<file path="src/rtl/profcounter_pkg.sv">
// Shared command encodings and FSM state type for the profiling-counter record path.
package profcounter_pkg;

    localparam int CMD_W = 4;

    localparam logic [CMD_W-1:0] CMD_STAMP = 4'h1;
    localparam logic [CMD_W-1:0] CMD_STOP  = 4'h2;

    typedef enum logic [1:0] {
        IDLE,
        RUN,
        FLUSH,
        FINISH
    } state_e;

endpackage

</file>
<file path="src/rtl/rr_priority_pick.sv">
// Combinational round-robin pick: first set bit of req_i at or above ptr_i, wrapping.
// Returns a one-hot grant, its index, and whether anything was requesting.
module rr_priority_pick #(
    parameter int N     = 4,
    parameter int IDX_W = 2
) (
    input  logic [N-1:0]     req_i,
    input  logic [IDX_W-1:0] ptr_i,
    output logic [N-1:0]     grant_o,
    output logic [IDX_W-1:0] idx_o,
    output logic             any_o
);

    always_comb begin
        int pos;
        // NOTE: every output gets a default first so no path through the loop infers a latch.
        grant_o = '0;
        idx_o   = '0;
        any_o   = 1'b0;
        pos     = 0;
        for (int k = 0; k < N; k++) begin
            pos = int'(ptr_i) + k;
            if (pos >= N) begin
                pos = pos - N;
            end
            if (!any_o && req_i[pos[IDX_W-1:0]]) begin
                any_o                     = 1'b1;
                grant_o[pos[IDX_W-1:0]]   = 1'b1;
                idx_o                     = pos[IDX_W-1:0];
            end
        end
    end

endmodule

</file>
<file path="src/rtl/stamp_request_arbiter.sv">
// Round-robin arbiter merging per-source STAMP records into one registered stream,
// absorbing per-source STOPs and emitting a single merged STOP at the end of a run.
module stamp_request_arbiter
    import profcounter_pkg::*;
#(
    parameter int  NUM_REQ = 4,
    parameter int  DATA_W  = 64,
    parameter int  CMD_W   = profcounter_pkg::CMD_W,
    localparam int ID_W    = $clog2(NUM_REQ)
) (
    input  logic                      ap_clk,
    input  logic                      ap_rst,
    input  logic                      start,
    input  logic [NUM_REQ-1:0]        req_valid,
    output logic [NUM_REQ-1:0]        req_ready,
    input  logic [NUM_REQ*CMD_W-1:0]  req_cmd,
    input  logic [NUM_REQ*DATA_W-1:0] req_value,
    output logic                      out_valid,
    input  logic                      out_ready,
    output logic [CMD_W-1:0]          out_cmd,
    output logic [DATA_W-1:0]         out_value,
    output logic [ID_W-1:0]           out_id,
    output logic                      busy,
    output logic                      done,
    output logic [31:0]               stamp_cnt
);

    state_e              state_q;
    logic [NUM_REQ-1:0]  stopped_q;
    logic [ID_W-1:0]     ptr_q;
    logic                out_valid_q;
    logic [CMD_W-1:0]    out_cmd_q;
    logic [DATA_W-1:0]   out_value_q;
    logic [ID_W-1:0]     out_id_q;
    logic                busy_q;
    logic                done_q;
    logic [31:0]         stamp_cnt_q;

    logic [NUM_REQ-1:0]  grant;
    logic [ID_W-1:0]     grant_idx;
    logic                grant_any;
    logic                slot_free;
    logic                accept;
    logic                grant_stopped;
    logic                fwd_stamp;
    logic                is_stop;
    logic [ID_W-1:0]     ptr_d;
    logic [CMD_W-1:0]    sel_cmd;
    logic [DATA_W-1:0]   sel_value;

    rr_priority_pick #(
        .N     (NUM_REQ),
        .IDX_W (ID_W)
    ) u_pick (
        .req_i   (req_valid),
        .ptr_i   (ptr_q),
        .grant_o (grant),
        .idx_o   (grant_idx),
        .any_o   (grant_any)
    );

    // out_ready feeds req_ready combinationally so a drain and a refill share one cycle.
    assign slot_free = !out_valid_q || out_ready;
    assign accept    = (state_q == RUN) && slot_free && grant_any;
    assign req_ready = accept ? grant : '0;

    always_comb begin
        sel_cmd   = '0;
        sel_value = '0;
        for (int i = 0; i < NUM_REQ; i++) begin
            if (grant[i]) begin
                sel_cmd   = req_cmd[i*CMD_W +: CMD_W];
                sel_value = req_value[i*DATA_W +: DATA_W];
            end
        end
    end

    // Records from a source that already stopped are swallowed, STAMPs included.
    assign grant_stopped = |(stopped_q & grant);
    assign fwd_stamp     = accept && (sel_cmd == CMD_W'(CMD_STAMP)) && !grant_stopped;
    assign is_stop       = accept && (sel_cmd == CMD_W'(CMD_STOP));
    assign ptr_d         = (grant_idx == ID_W'(NUM_REQ - 1)) ? '0 : grant_idx + 1'b1;

    // NOTE: all state here uses non-blocking assignments so every register sees pre-edge values.
    always_ff @(posedge ap_clk) begin
        if (ap_rst) begin
            state_q     <= IDLE;
            stopped_q   <= '0;
            ptr_q       <= '0;
            out_valid_q <= 1'b0;
            out_cmd_q   <= '0;
            out_value_q <= '0;
            out_id_q    <= '0;
            busy_q      <= 1'b0;
            done_q      <= 1'b0;
            stamp_cnt_q <= '0;
        end else begin
            done_q <= 1'b0;

            if (out_valid_q && out_ready) begin
                out_valid_q <= 1'b0;
            end

            if (accept) begin
                ptr_q <= ptr_d;
                if (fwd_stamp) begin
                    out_valid_q <= 1'b1;
                    out_cmd_q   <= sel_cmd;
                    out_value_q <= sel_value;
                    out_id_q    <= grant_idx;
                    stamp_cnt_q <= stamp_cnt_q + 32'd1;
                end
                if (is_stop) begin
                    stopped_q <= stopped_q | grant;
                end
            end

            case (state_q)
                IDLE: begin
                    if (start) begin
                        state_q     <= RUN;
                        busy_q      <= 1'b1;
                        stopped_q   <= '0;
                        stamp_cnt_q <= '0;
                        ptr_q       <= '0;
                    end
                end
                RUN: begin
                    if ((&stopped_q) && !out_valid_q) begin
                        state_q <= FLUSH;
                    end
                end
                FLUSH: begin
                    // Wait out any record still sitting in the slot before the merged STOP.
                    if (slot_free) begin
                        out_valid_q <= 1'b1;
                        out_cmd_q   <= CMD_W'(CMD_STOP);
                        out_value_q <= '0;
                        out_id_q    <= '0;
                        state_q     <= FINISH;
                    end
                end
                FINISH: begin
                    if (out_valid_q && out_ready) begin
                        state_q <= IDLE;
                        busy_q  <= 1'b0;
                        done_q  <= 1'b1;
                    end
                end
                default: begin
                    state_q <= IDLE;
                end
            endcase
        end
    end

    assign out_valid = out_valid_q;
    assign out_cmd   = out_cmd_q;
    assign out_value = out_value_q;
    assign out_id    = out_id_q;
    assign busy      = busy_q;
    assign done      = done_q;
    assign stamp_cnt = stamp_cnt_q;

endmodule

</file>
<file path="config.mk">
export PLATFORM = asap7
export DESIGN_NAME = stamp_request_arbiter
export DESIGN_NICKNAME = d
export VERILOG_FILES = /design/src/rtl/profcounter_pkg.sv /design/src/rtl/rr_priority_pick.sv /design/src/rtl/stamp_request_arbiter.sv
export SDC_FILE = /design/constraint.sdc
export NUM_CORES = 1
export LEC_CHECK = 0
export ABC_CLOCK_PERIOD_IN_PS = 470
export BUFFER_PORTS_ARGS = -buffer_cell BUFx2_ASAP7_75t_R
export CORE_MARGIN = 2.5
export CORE_UTILIZATION = 48
export CORNER = BC
export CTS_CLUSTER_SIZE = 24
export DETAILED_ROUTE_END_ITERATION = 8
export HOLD_SLACK_MARGIN = 10.0
export PLACE_DENSITY = 0.83
export SYNTH_ARGS = -nofsm -noshare
export SYNTH_HDL_FRONTEND = slang
export SYNTH_SLANG_ARGS = --single-unit
</file>
<file path="constraint.sdc">
# times in ps, capacitances in fF
create_clock -name ap_clk -period 470 [get_ports ap_clk]
set_input_delay 94 -clock ap_clk [delete_from_list [all_inputs] [get_ports ap_clk]]
set_output_delay 94 -clock ap_clk [all_outputs]
set_load 3 [all_outputs]
</file>
<file path="asap7_excerpts/config.mk">
# Excerpt of asap7/config.mk
# The design's config.mk overrides what is set with ?=.
export DONT_USE_CELLS          = *x1p*_ASAP7* *xp*_ASAP7*
export DONT_USE_CELLS          += SDF* ICG*
export IO_PLACER_H             ?= M4
export IO_PLACER_V             ?= M5
export MIN_ROUTING_LAYER       ?= M2
export MIN_CLK_ROUTING_LAYER   ?= M4
export MAX_ROUTING_LAYER       ?= M7
</file>
<file path="asap7_excerpts/tech.lef">
# Excerpt of asap7/lef/asap7_tech_1x_201209.lef
LAYER M1
  TYPE ROUTING ;
  DIRECTION VERTICAL ;
  PITCH 0.036 ;
  WIDTH 0.018 ;
END M1
LAYER M2
  TYPE ROUTING ;
  DIRECTION HORIZONTAL ;
  WIDTH 0.018 ;
  PITCH 0.045 0.036 ;
END M2
LAYER M3
  TYPE ROUTING ;
  DIRECTION VERTICAL ;
  PITCH 0.036 ;
  WIDTH 0.018 ;
END M3
LAYER M4
  TYPE ROUTING ;
  DIRECTION HORIZONTAL ;
  PITCH 0.048 ;
  WIDTH 0.024 ;
END M4
LAYER M5
  TYPE ROUTING ;
  DIRECTION VERTICAL ;
  PITCH 0.048 ;
  WIDTH 0.024 ;
END M5
LAYER M6
  TYPE ROUTING ;
  DIRECTION HORIZONTAL ;
  PITCH 0.064 ;
  WIDTH 0.032 ;
END M6
LAYER M7
  TYPE ROUTING ;
  DIRECTION VERTICAL ;
  PITCH 0.064 ;
  WIDTH 0.032 ;
  TYPE ROUTING ;
  DIRECTION VERTICAL ;
END M7
# Excerpt of asap7/lef/asap7sc7p5t_28_R_1x_220121a.lef
SITE asap7sc7p5t
  CLASS CORE ;
  SIZE 0.054 BY 0.270 ;
END asap7sc7p5t
</file>
<file path="asap7_excerpts/setRC.tcl">
# Excerpt of asap7/setRC.tcl
# kohm/um and fF/um, for estimates until the routed wires are extracted.
set_layer_rc -layer M2 -resistance 4.62311E-02 -capacitance 1.84542E-01
set_layer_rc -layer M3 -resistance 3.63251E-02 -capacitance 1.53955E-01
set_layer_rc -layer M4 -resistance 2.03083E-02 -capacitance 1.89434E-01
set_layer_rc -layer M5 -resistance 1.93005E-02 -capacitance 1.71593E-01
set_layer_rc -layer M6 -resistance 1.18619E-02 -capacitance 1.76146E-01
set_layer_rc -layer M7 -resistance 1.25311E-02 -capacitance 1.47030E-01
set_wire_rc -signal -resistance 3.23151E-02 -capacitance 1.73323E-01
set_wire_rc -clock -resistance 5.13971E-02 -capacitance 1.44549E-01
</file>
<file path="asap7_excerpts/cells.lib">
/* Parts of the Liberty data used for synthesis and timing (excerpt, values as in the source). It
   holds, for a selection of cell families, the type with the most instances after synthesis of run
   1. It also covers part of the worst setup path after layout of run 1. Some of that path's arcs
   have their delay table, with only the index points near the path's slews and loads. Where several
   tables fit an arc's edges, the slowest sets its delay; tables that set no delay on this path are
   left out. All files have the units and conditions of the first. Other cells, attributes and
   tables are omitted. */
/* asap7/lib/NLDM/asap7sc7p5t_AO_RVT_FF_nldm_211120.lib.gz */
library (asap7sc7p5t_AO_RVT_FF_nldm_211120) {
  delay_model : table_lookup;
  capacitive_load_unit (1,ff);
  leakage_power_unit : "1pW";
  time_unit : "1ps";
  voltage_unit : "1V";
  input_threshold_pct_fall : 50;
  input_threshold_pct_rise : 50;
  nom_temperature : 0;
  nom_voltage : 0.77;
  output_threshold_pct_fall : 50;
  output_threshold_pct_rise : 50;
  slew_lower_threshold_pct_fall : 10;
  slew_lower_threshold_pct_rise : 10;
  slew_upper_threshold_pct_fall : 90;
  slew_upper_threshold_pct_rise : 90;
  operating_conditions (PVT_0P77V_0C) {
    process : 1;
    temperature : 0;
    voltage : 0.77;
  }
  lu_table_template (delay_template_7x7_x1) {
    variable_1 : input_net_transition;
    variable_2 : total_output_net_capacitance;
  }
  cell (AO21x1_ASAP7_75t_R) {
    area : 0.08748;
    leakage_power () {
      value : 82.0151;
    }
    pin (Y) {
      direction : output;
      function : "(A1 * A2) + (B)";
    }
    pin (A1) {
      direction : input;
      capacitance : 0.620008;
    }
    pin (A2) {
      direction : input;
      capacitance : 0.634173;
    }
    pin (B) {
      direction : input;
      capacitance : 0.634463;
    }
  }
  cell (AOI221x1_ASAP7_75t_R) {
    area : 0.20412;
    pin (Y) {
      direction : output;
      function : "(!A1 * !B1 * !C) + (!A1 * !B2 * !C) + (!A2 * !B1 * !C) + (!A2 * !B2 * !C)";
      timing () {
        related_pin : "A2";
        timing_sense : negative_unate;
        timing_type : combinational;
        when : "(A1 * !B1 * !B2 * !C)";
        cell_fall (delay_template_7x7_x1) {
          index_1 ("10, 20, 40");
          index_2 ("1.44, 2.88, 5.76, 11.52");
          values ( \
            "16.335, 22.3587, 34.0506, 57.1875", \
            "18.2836, 24.2842, 35.9946, 59.1738", \
            "21.7188, 28.1832, 40.0908, 63.2839" \
          );
        }
      }
    }
    pin (A1) {
      direction : input;
      capacitance : 0.975663;
    }
    pin (A2) {
      direction : input;
      capacitance : 0.929709;
    }
    pin (B1) {
      direction : input;
      capacitance : 0.978058;
    }
    pin (B2) {
      direction : input;
      capacitance : 0.937198;
    }
    pin (C) {
      direction : input;
      capacitance : 0.953341;
    }
  }
}
/* asap7/lib/NLDM/asap7sc7p5t_INVBUF_RVT_FF_nldm_220122.lib.gz */
library (asap7sc7p5t_INVBUF_RVT_FF_nldm_211120) {
  lu_table_template (delay_template_7x7_x1) {
    variable_1 : input_net_transition;
    variable_2 : total_output_net_capacitance;
  }
  cell (INVx1_ASAP7_75t_R) {
    area : 0.04374;
    leakage_power () {
      value : 32.6162;
    }
    pin (Y) {
      direction : output;
      function : "!A";
      timing () {
        related_pin : "A";
        timing_sense : negative_unate;
        timing_type : combinational;
        cell_rise (delay_template_7x7_x1) {
          index_1 ("40, 80");
          index_2 ("2.88, 5.76");
          values ( \
            "21.4407, 30.6086", \
            "28.861, 41.2033" \
          );
        }
      }
    }
    pin (A) {
      direction : input;
      capacitance : 0.683716;
    }
  }
}
/* asap7/lib/NLDM/asap7sc7p5t_OA_RVT_FF_nldm_211120.lib.gz */
library (asap7sc7p5t_OA_RVT_FF_nldm_211120) {
  lu_table_template (delay_template_7x7_x1) {
    variable_1 : input_net_transition;
    variable_2 : total_output_net_capacitance;
  }
  cell (OA221x2_ASAP7_75t_R) {
    area : 0.23328;
    pin (Y) {
      direction : output;
      function : "(A1 * B1 * C) + (A1 * B2 * C) + (A2 * B1 * C) + (A2 * B2 * C)";
      timing () {
        related_pin : "A1";
        timing_sense : positive_unate;
        timing_type : combinational;
        when : "(!A2 * B1 * B2 * C)";
        cell_fall (delay_template_7x7_x1) {
          index_1 ("20, 40, 80");
          index_2 ("1.44, 2.88");
          values ( \
            "29.664, 32.4743", \
            "34.3111, 37.153", \
            "41.6558, 44.6265" \
          );
        }
      }
    }
    pin (A1) {
      direction : input;
      capacitance : 0.961795;
    }
    pin (A2) {
      direction : input;
      capacitance : 1.02501;
    }
    pin (B1) {
      direction : input;
      capacitance : 0.942725;
    }
    pin (B2) {
      direction : input;
      capacitance : 1.00898;
    }
    pin (C) {
      direction : input;
      capacitance : 0.985599;
    }
  }
}
/* asap7/lib/NLDM/asap7sc7p5t_SIMPLE_RVT_FF_nldm_211120.lib.gz */
library (asap7sc7p5t_SIMPLE_RVT_FF_nldm_250407) {
  lu_table_template (delay_template_7x7) {
    variable_1 : input_net_transition;
    variable_2 : total_output_net_capacitance;
  }
  cell (OR2x2_ASAP7_75t_R) {
    area : 0.08748;
    cell_leakage_power : 106.799;
    leakage_power () {
      value : 106.799;
    }
    pin (Y) {
      direction : output;
      function : "(A) + (B)";
    }
    pin (A) {
      direction : input;
      capacitance : 0.574119;
    }
    pin (B) {
      direction : input;
      capacitance : 0.572042;
    }
  }
  cell (OR3x1_ASAP7_75t_R) {
    area : 0.08748;
    pin (Y) {
      direction : output;
      function : "(A) + (B) + (C)";
      timing () {
        related_pin : "B";
        timing_sense : positive_unate;
        timing_type : combinational;
        cell_fall (delay_template_7x7) {
          index_1 ("40, 80, 160");
          index_2 ("0.72, 1.44");
          values ( \
            "25.9875, 28.6273", \
            "31.447, 34.216", \
            "40.3625, 43.3191" \
          );
        }
      }
    }
    pin (A) {
      direction : input;
      capacitance : 0.653695;
    }
    pin (B) {
      direction : input;
      capacitance : 0.613187;
    }
    pin (C) {
      direction : input;
      capacitance : 0.646268;
    }
  }
}
/* asap7/lib/NLDM/asap7sc7p5t_SEQ_RVT_FF_nldm_220123.lib */
library (asap7sc7p5t_SEQ_RVT_FF_nldm_220123) {
  lu_table_template (delay_template_7x7) {
    variable_1 : input_net_transition;
    variable_2 : total_output_net_capacitance;
  }
  cell (DFFHQNx1_ASAP7_75t_R) {
    area : 0.2916;
    leakage_power () {
      value : 150.698;
    }
    pin (QN) {
      direction : output;
      function : "IQN";
      timing () {
        related_pin : "CLK";
        timing_sense : non_unate;
        timing_type : rising_edge;
        cell_fall (delay_template_7x7) {
          index_1 ("5, 10, 20");
          index_2 ("5.76, 11.52, 23.04");
          values ( \
            "50.4255, 65.2031, 92.4605", \
            "51.954, 66.7169, 93.9906", \
            "54.6668, 69.46, 96.7046" \
          );
        }
      }
    }
    pin (CLK) {
      direction : input;
      capacitance : 0.52201;
    }
    pin (D) {
      direction : input;
      capacitance : 0.62135;
    }
    ff (IQN,IQNN) {
      clocked_on : "CLK";
      next_state : "!D";
    }
  }
}
</file>
; ---- The excerpt's cells in the synthesized netlist of run 1
[synth_cells_by_type]
columns = cell_type, n, area_um2
row1 = INVx1, 120, 5.249
row2 = DFFHQNx1, 113, 32.951
row3 = AO21x1, 81, 7.086
row4 = OR2x2, 75, 6.561
row5 = OR3x1, 28, 2.449
row6 = OA221x2, 1, 0.233
row7 = AOI221x1, 1, 0.204
row8 = other types (23), 357, 41.291
row9 = total, 776, 96.024

; ---- Worst setup path after layout of run 1, arc by arc
; Loads are pin plus wire capacitance. Wire resistance can move a delay away from a plain table lookup.
[layout_launch]
kind = register -> register
launch_clock_arrival_ps = 62.0
[layout_path_arcs]
columns = cell_type, arc, edges, wire_delay_in_ps, input_slew_ps, fanout, output_load_fF, arc_delay_ps, out_arrival_ps
row1 = DFFHQNx1, CLK->QN, rise->fall, 0.0, 10.6, 9, 8.83, 59.0, 120.9
row2 = INVx1, A->Y, fall->rise, 1.7, 56.4, 4, 4.31, 29.5, 152.1
row3 = AO21x1, A1->Y, rise->rise, 0.1, 39.5, 3, 2.39, 21.6, 173.8
row4 = AOI221x1, A2->Y, rise->fall, 0.1, 18.2, 5, 4.39, 29.9, 203.9
row5 = OA221x2, A1->Y, fall->fall, 0.2, 56.5, 2, 1.95, 38.3, 242.4
row6 = OR4x1, D->Y, fall->fall, 0.2, 12.1, 5, 5.64, 41.3, 283.9
row7 = OR3x2, C->Y, fall->fall, 0.5, 35.5, 2, 2.17, 30.7, 315.1
row8 = BUFx6f, A->Y, fall->fall, 0.2, 12.8, 77, 69.60, 24.5, 339.8
row9 = OR3x1, B->Y, fall->fall, 41.2, 139.6, 1, 1.38, 40.7, 421.7
row10 = AOI21x1, A2->Y, fall->rise, 0.2, 14.3, 1, 0.67, 9.4, 431.2
[layout_path_end]
arrival_ps = 431.3
required_time_ps = 517.1
setup_slack_ps = 85.8

==> results of run 1 <==
-- registers in the layout, indices dropped and copies added, names as in the netlist --
| name | cells |
|---|---|
| out_value | 64 |
| stamp_cnt | 32 |
| out_cmd | 4 |
| stopped_q | 4 |
| out_id | 2 |
| ptr_q | 2 |
| state_q | 2 |
| busy | 1 |
| done | 1 |
| out_valid | 1 |
-- power groups by stage --
| stage | Sequential [mW] | Combinational, mW | Clock, mW |
|---|---|---|---|
| 6_report | 0.390 | 0.263 | 0.510 |
| 5_1_grt | 0.391 | 0.272 | 0.527 |
| 4_1_cts | 0.390 | 0.262 | 0.514 |
| 3_5_place_dp | 0.401 | 0.261 | 0 |
| 3_3_place_gp | 0.401 | 0.260 | 0 |
| 2_1_floorplan | 0.399 | 0.183 | 0 |
-- path summary, 6_finish.rpt --
check,slack [ps],cells after the start,start,end
worst max-delay path,86,9,ptr_q[1]$_SDFF_PP0_,stamp_cnt[26]$_SDFF_PP0_
worst min-delay path,40,1,stopped_q[3]$_SDFF_PP0_,stopped_q[3]$_SDFF_PP0_
worst max register to register,86,9,ptr_q[1]$_SDFF_PP0_,stamp_cnt[26]$_SDFF_PP0_
worst min register to register,40,1,stopped_q[3]$_SDFF_PP0_,stopped_q[3]$_SDFF_PP0_
-- kinds of logic (layout without fill, tap and decap cells) --
group                     after synthesis  in the layout  synth area share [%]
AOI/OAI and AO/OA                     286            286                 36.14
and+or+nand+nor                       188            188                 18.34
buffers and inverters                 185            552                 10.54
DFF                                   113            113                 34.32
xor gates and xnor gates                4              4                0.6681
-- cells in the mapped netlist --
library cell,count
AO21x1,81
AO222x2,64
AO32x1,1
INVx1,120
OA211x2,72
AO22x1,3
AOI21x1,15
OA221x2,1
NOR2x1,9
NOR3x1,9
OR2x2,75
OA21x2,27
AND4x1,3
OR4x2,1
OR5x1,7
BUFx3,4
AND5x1,1
XNOR2x2,4
AO221x1,3
BUFx2,60
NAND2x1,4
DFFHQNx1,113
BUFx6f,1
OR3x1,28
OAI21x1,17
AND2x2,16
OR4x1,14
AND3x1,21
OAI22x1,1
AOI221x1,1
-- through the flow --
stage	cell area, sq um	power, mW
final	129.9	1.163
after global routing	129.9	1.190
after CTS	129.9	1.166
after detailed placement	123.8	0.6621
after global placement	123.8	0.6615
after floorplan	96.02	0.5822
-- metal layers --
metal,wire length (microns),share of wire [%],vias to the layer above
M7,0,0,-
M5,404,11,0
M2,1083,30,4857
M1,-,-,3545
M4,683,19,245
M3,1410,39,869
M6,0,0,0
-- layout make-up --
class	count	area share, %
sequential	113	25.36
timing repair buffer	400	22.72
clock buffer	28	4.489
multi-input combinational	478	40.88
clock inverter	4	0.2245
tap	102	2.290
inverter	120	4.040
==> summary.txt, run 1 <==
Pwr
  • Leak pwr: around 85 nW
  • Power Internal: roughly 0.88 mW
  • Sequential power share: 33.6%
  • Clock share of power: 43.8%
  • Switching part of the total power: roughly 24%
  • Peak VDD IR: a little under 4 mV
  • Switching power: 0.2848 mW
  • PD cells: 8954 nW/um^2
  • Gate power share: a little under a quarter

GRT
  • M4 usage: approximately 8.5%
  • Total GRT Usage: approximately 11%
  • Grt M3 use: 18.73%
  • Vias in the first global route: approximately 8600
  • Largest net degree at the start of global routing: 78
  • Layer with the highest usage: M2
  • Global route overflow: 0
  • First-pass GRT wire length: 5065 microns
  • M2 Use GR: between 20% and 30%

Clock tree
  • Hold Buf Count CTS: 0
  • CTS tree: built
  • H-Tree Level Count: 4
  • Worst-Skew Late Latency: around 62 ps
  • Max clock buf depth: 2
  • CTS root buffer: BUFx4
  • Reg clk slew, reported paths: about 11 ps
  • Clk sink count: ~110
  • Num CTS Buffers: 17
  • Post-CTS setup buffers: 0
  • Post-CTS Resized: 0

Timing
  • Fin crit period: 384.2 ps
  • RSZ-0062 raised after global routing: no
  • Final Max Slew Viols: 0
  • Max-Slew Margin vs Limit: between 40% and 50%
  • Final hold slack: a little over 40 ps
  • Final hold vios: 0
  • Clock skew: about 4.2 ps
  • Final period util: 81.74%
  • Setup-failing EPs final: 0
  • Fmax: about 2.6 GHz
  • Min setup slack post-route: around 86 ps
  • Final setup TNS: 0 ps
  • Actual slew at the worst max-slew pin: 185.3 ps

Yosys
  • Syn_nets: about 1100
  • Yosys cell types: 30
  • Flops & latches, synth: around 110
  • Cell area after synthesis: between 90 and 100 sq um
  • Most area-hungry cell type in the Yosys netlist: DFFHQNx1
  • Yosys top cell area share: about 34%
  • Sequential-to-total area share from yosys stat: 34.32%
  • Cell count after synthesis: between 700 and 800
  • Avg Inst Size Synth: ~0.12 sq um
  • Main area contributors after synthesis: DFFHQNx1, AO222x2, OA211x2
  • Ys Warns: 1

Floorplanning
  • IO Pins: 389
  • Core area: between 150 and 200 sq um
  • Initial Util: about 49%
  • # rows: 51
  • Die Area: about 370 sq um
  • Chip Width: ~19 microns
  • Die Ht: 19.14 microns

Critical path
  • Crit path DAT: ~430 ps
  • Slowest stage delay, CP: 59 ps
  • Critical Path Start Type: register
  • Crit path cell chain: INVx1 -> AO21x1 -> AOI221x1 -> OA221x2 -> OR4x1 -> OR3x2 -> BUFx6f -> OR3x1 -> AOI21x1
  • Critical Path RT: a little over 500 ps
  • Worst-path maximum fanout: between 70 and 80
  • Kind of cell adding the most delay to the critical path: simple AND/OR/NAND/NOR gates
  • Crit path max-delay cell type: DFFHQNx1
  • CP Class: register to register
  • Crit path buf inv count: 2
  • CP endpoint kind: register

Finish
  • Most common cell after layout, fill and taps aside: BUFx2
  • Inserted Diodes: 0
  • Area of the multi-input gates: about 53 sq um
  • Most frequent cells in the layout: BUFx2, INVx1, DFFHQNx1, AO21x1, OR2x2
  • # fillers: ~1100
  • Area Overhead vs Synth: 35.29%
  • Register area: 32.95 sq um
  • Layout cell share with drive strength beyond 1: roughly three fifths
  • Fin cells: 1245
  • Layout Nets: roughly 1400
  • Fin util: roughly 67%

Routing
  • Via density: 7.643
  • Antenna Nets Post-Route: 0
  • Vias: roughly 9500
  • WL final: 3582 microns
  • Initial drt markers: 305
  • Wire length per cell: about 2.9 microns
  • Pre-antenna DRT Iters: 3
  • DRC violations left: 0

Status
  • Status: finished, final reports clean

Placement
  • Port Buffers: roughly 390
  • Placer Congestion: between 0.6 and 0.7
  • Post-place setup slack: 69.91 ps
  • Post-DP HPWL: 2875 microns
  • Dpl cells: roughly 1200

Hold path
  • Worst hold path type: register to register

Flow run
  • Total of max-cap violations: 0
No activity file was read; power rests on OpenSTA's default activity.
==> run 2: changes to the inputs <==
--- a/config.mk
+++ b/config.mk
@@ -5,7 +5,7 @@
 export SDC_FILE = /design/constraint.sdc
 export NUM_CORES = 1
 export LEC_CHECK = 0
-export ABC_CLOCK_PERIOD_IN_PS = 470
+export ABC_CLOCK_PERIOD_IN_PS = 380
 export BUFFER_PORTS_ARGS = -buffer_cell BUFx2_ASAP7_75t_R
 export CORE_MARGIN = 2.5
 export CORE_UTILIZATION = 48
==> constraint.sdc (replaced) <==
# times in ps, capacitances in fF
create_clock -name ap_clk -period 380 [get_ports ap_clk]
set_input_delay 76 -clock ap_clk [delete_from_list [all_inputs] [get_ports ap_clk]]
set_output_delay 76 -clock ap_clk [all_outputs]
set_load 3 [all_outputs]
==> summary.txt, run 2 (synthesis gave the netlist of run 1 again) <==
Floorplanning
  • Chip Width: 19.14 microns (unchanged)
  • Die Ht: 19.14 microns (unchanged)
  • Core area: 194.1 sq um (unchanged)
  • IO Pins: 389 (unchanged)
  • Initial Util: 49.48% (unchanged)
  • # rows: 51 (unchanged)
  • Die Area: 366.5 sq um (unchanged)

GRT
  • First-pass GRT wire length: 5187 microns (+2.4%)
  • Largest net degree at the start of global routing: 70 (-10%)
  • Total GRT Usage: 11.44% (+0.24 points)
  • Vias in the first global route: 8726 (+1.6%)
  • Global route overflow: 0 (unchanged)

Critical path
  • Crit path cell chain: INVx1 -> AO21x1 -> AOI221x1 -> AND2x2 -> AO221x1 -> OR3x2 -> BUFx3 -> OR3x1 -> AOI21x1
  • Critical Path Start Type: register
  • Crit path max-delay cell type: DFFHQNx1
  • CP endpoint kind: register
  • Critical Path RT: 427 ps (-90 ps)
  • Slowest stage delay, CP: 59 ps (about the same)
  • Worst-path maximum fanout: 38 (-51%)
  • CP Class: register to register
  • Crit path DAT: 396 ps (-36 ps)

Flow run
  • Total of max-cap violations: 0 (unchanged)

Pwr
  • Peak VDD IR: 3.542 mV (-10%)
  • PD cells: 11150 nW/um^2 (+24%)
  • Leak pwr: 85.93 nW (+1.1%)

Clock tree
  • Post-CTS Resized: 0 (unchanged)
  • Max clock buf depth: 2 (unchanged)
  • Reg clk slew, reported paths: 11 ps (about the same)
  • Worst-Skew Late Latency: 61 ps (about the same)
  • Hold Buf Count CTS: 0 (unchanged)
  • CTS tree: built
  • H-Tree Level Count: 4 (unchanged)
  • Post-CTS setup buffers: 0 (unchanged)
  • Clk sink count: 113 (unchanged)
  • CTS root buffer: BUFx4
  • Num CTS Buffers: 17 (unchanged)

Timing
  • Final hold slack: 32.25 ps (-8.080 ps)
  • Actual slew at the worst max-slew pin: 146.1 ps (-39.27 ps)
  • Final period util: 91.68% (+9.9 points)
  • Final hold vios: 0 (unchanged)
  • RSZ-0062 raised after global routing: no
  • Max-Slew Margin vs Limit: 54.35% (+12 points)
  • Fmax: 2.870 GHz (+10%)
  • Min setup slack post-route: 31.61 ps (-54.20 ps)
  • Setup-failing EPs final: 0 (unchanged)
  • Final Max Slew Viols: 0 (unchanged)
  • Clock skew: 3.450 ps (-0.7071 ps)
  • Final setup TNS: 0 ps (unchanged)
  • Fin crit period: 348.4 ps (-35.80 ps)

Routing
  • Wire length per cell: 2.910 microns (+1.1%)
  • Via density: 7.621 (-0.29%)
  • Antenna Nets Post-Route: 0 (unchanged)
  • Initial drt markers: 336 (+10%)
  • Vias: 9549 (+0.35%)
  • Pre-antenna DRT Iters: 4 (+1)
  • DRC violations left: 0 (unchanged)
  • WL final: 3646 microns (+1.8%)

Placement
  • Post-DP HPWL: 2947 microns (+2.5%)
  • Port Buffers: 388 (unchanged)
  • Dpl cells: 1221 (+0.66%)
  • Post-place setup slack: 8.452 ps (-61.46 ps)
  • Placer Congestion: 0.6304 (-0.32%)

Hold path
  • Worst hold path type: input pin to register

Finish
  • Inserted Diodes: 0 (unchanged)
  • Layout Nets: 1418 (+0.57%)
  • Layout cell share with drive strength beyond 1: 60.99% (+0.27 points)
  • # fillers: 1037 (-2.4%)
  • Most frequent cells in the layout: BUFx2, INVx1, DFFHQNx1, AO21x1, OR2x2
  • Area Overhead vs Synth: 36.15%
  • Most common cell after layout, fill and taps aside: BUFx2
  • Fin cells: 1253 (+0.64%)
  • Largest register FFs: 64 (unchanged)

Status
  • Status: finished, final reports clean
==> run 2: cell types whose count changed in the layout (fill, tap and decap cells not counted), sizes merged <==
| cell | delta |
|---|---|
| BUF | +9 |
| INV | -1 |
==> run 2: per-layer routing <==
metal  part of all wire (%)  routed length, microns  up-vias  track usage (%)
M1                        -                       -     3561                -
M2                       31                    1117     4837            21.43
M3                       39                    1418      892            19.15
M4                       19                     680      259            8.685
M5                       12                     429        0            7.931
M6                        0                       0        0                0
M7                        0                       0        -                0
==> run 2: cell type report <==
type,count,area (sq um),area share (%)
clock buffer,29,6.036,4.617
multi-input combinational,478,53.10,40.62
timing repair buffer,408,30.21,23.11
sequential,113,32.95,25.20
inverter,120,5.249,4.015
tap,102,2.974,2.275
clock inverter,3,0.2187,0.1673
==> run 2: path summary, 6_finish.rpt <==
| path | from | endpoint | slack (ps) | cells after the start |
|---|---|---|---|---|
| worst max register to register | ptr_q[1]$_SDFF_PP0_ | stamp_cnt[12]$_SDFF_PP0_ | 32 | 9 |
| worst min-delay path | ap_rst | state_q[1]$_SDFFE_PP0P_ | 32 | 2 |
| worst min register to register | out_cmd[3]$_SDFF_PP0_ | out_cmd[3]$_SDFF_PP0_ | 42 | 2 |
| worst max-delay path | ptr_q[1]$_SDFF_PP0_ | stamp_cnt[12]$_SDFF_PP0_ | 32 | 9 |
==> run 2: power breakdown <==
group          total (mW)  switching [mW]  internal, mW
clock               0.644           0.200         0.444
sequential          0.483         0.00730         0.475
combinational       0.331           0.150         0.181
total                1.46           0.357          1.10
==> run 2: critical path: cells and delay by family, from the launching register on <==
family                 cells  cell delay, ps
AND/OR/NAND/NOR            3             103
AO/OA/AOI/OAI              4              91
flip-flops                 1              59
buffers and inverters      2              64
==> run 2: stage by stage <==
stage          instance area (sq um)  util (%)  power (mW)
6_report                       130.7     67.37       1.457
2_1_floorplan                  96.02         -      0.7200
4_1_cts                        130.7     67.37       1.459
3_3_place_gp                   124.5     64.14      0.8230
3_5_place_dp                   124.5     64.14      0.8236
5_1_grt                        130.7     67.37       1.487
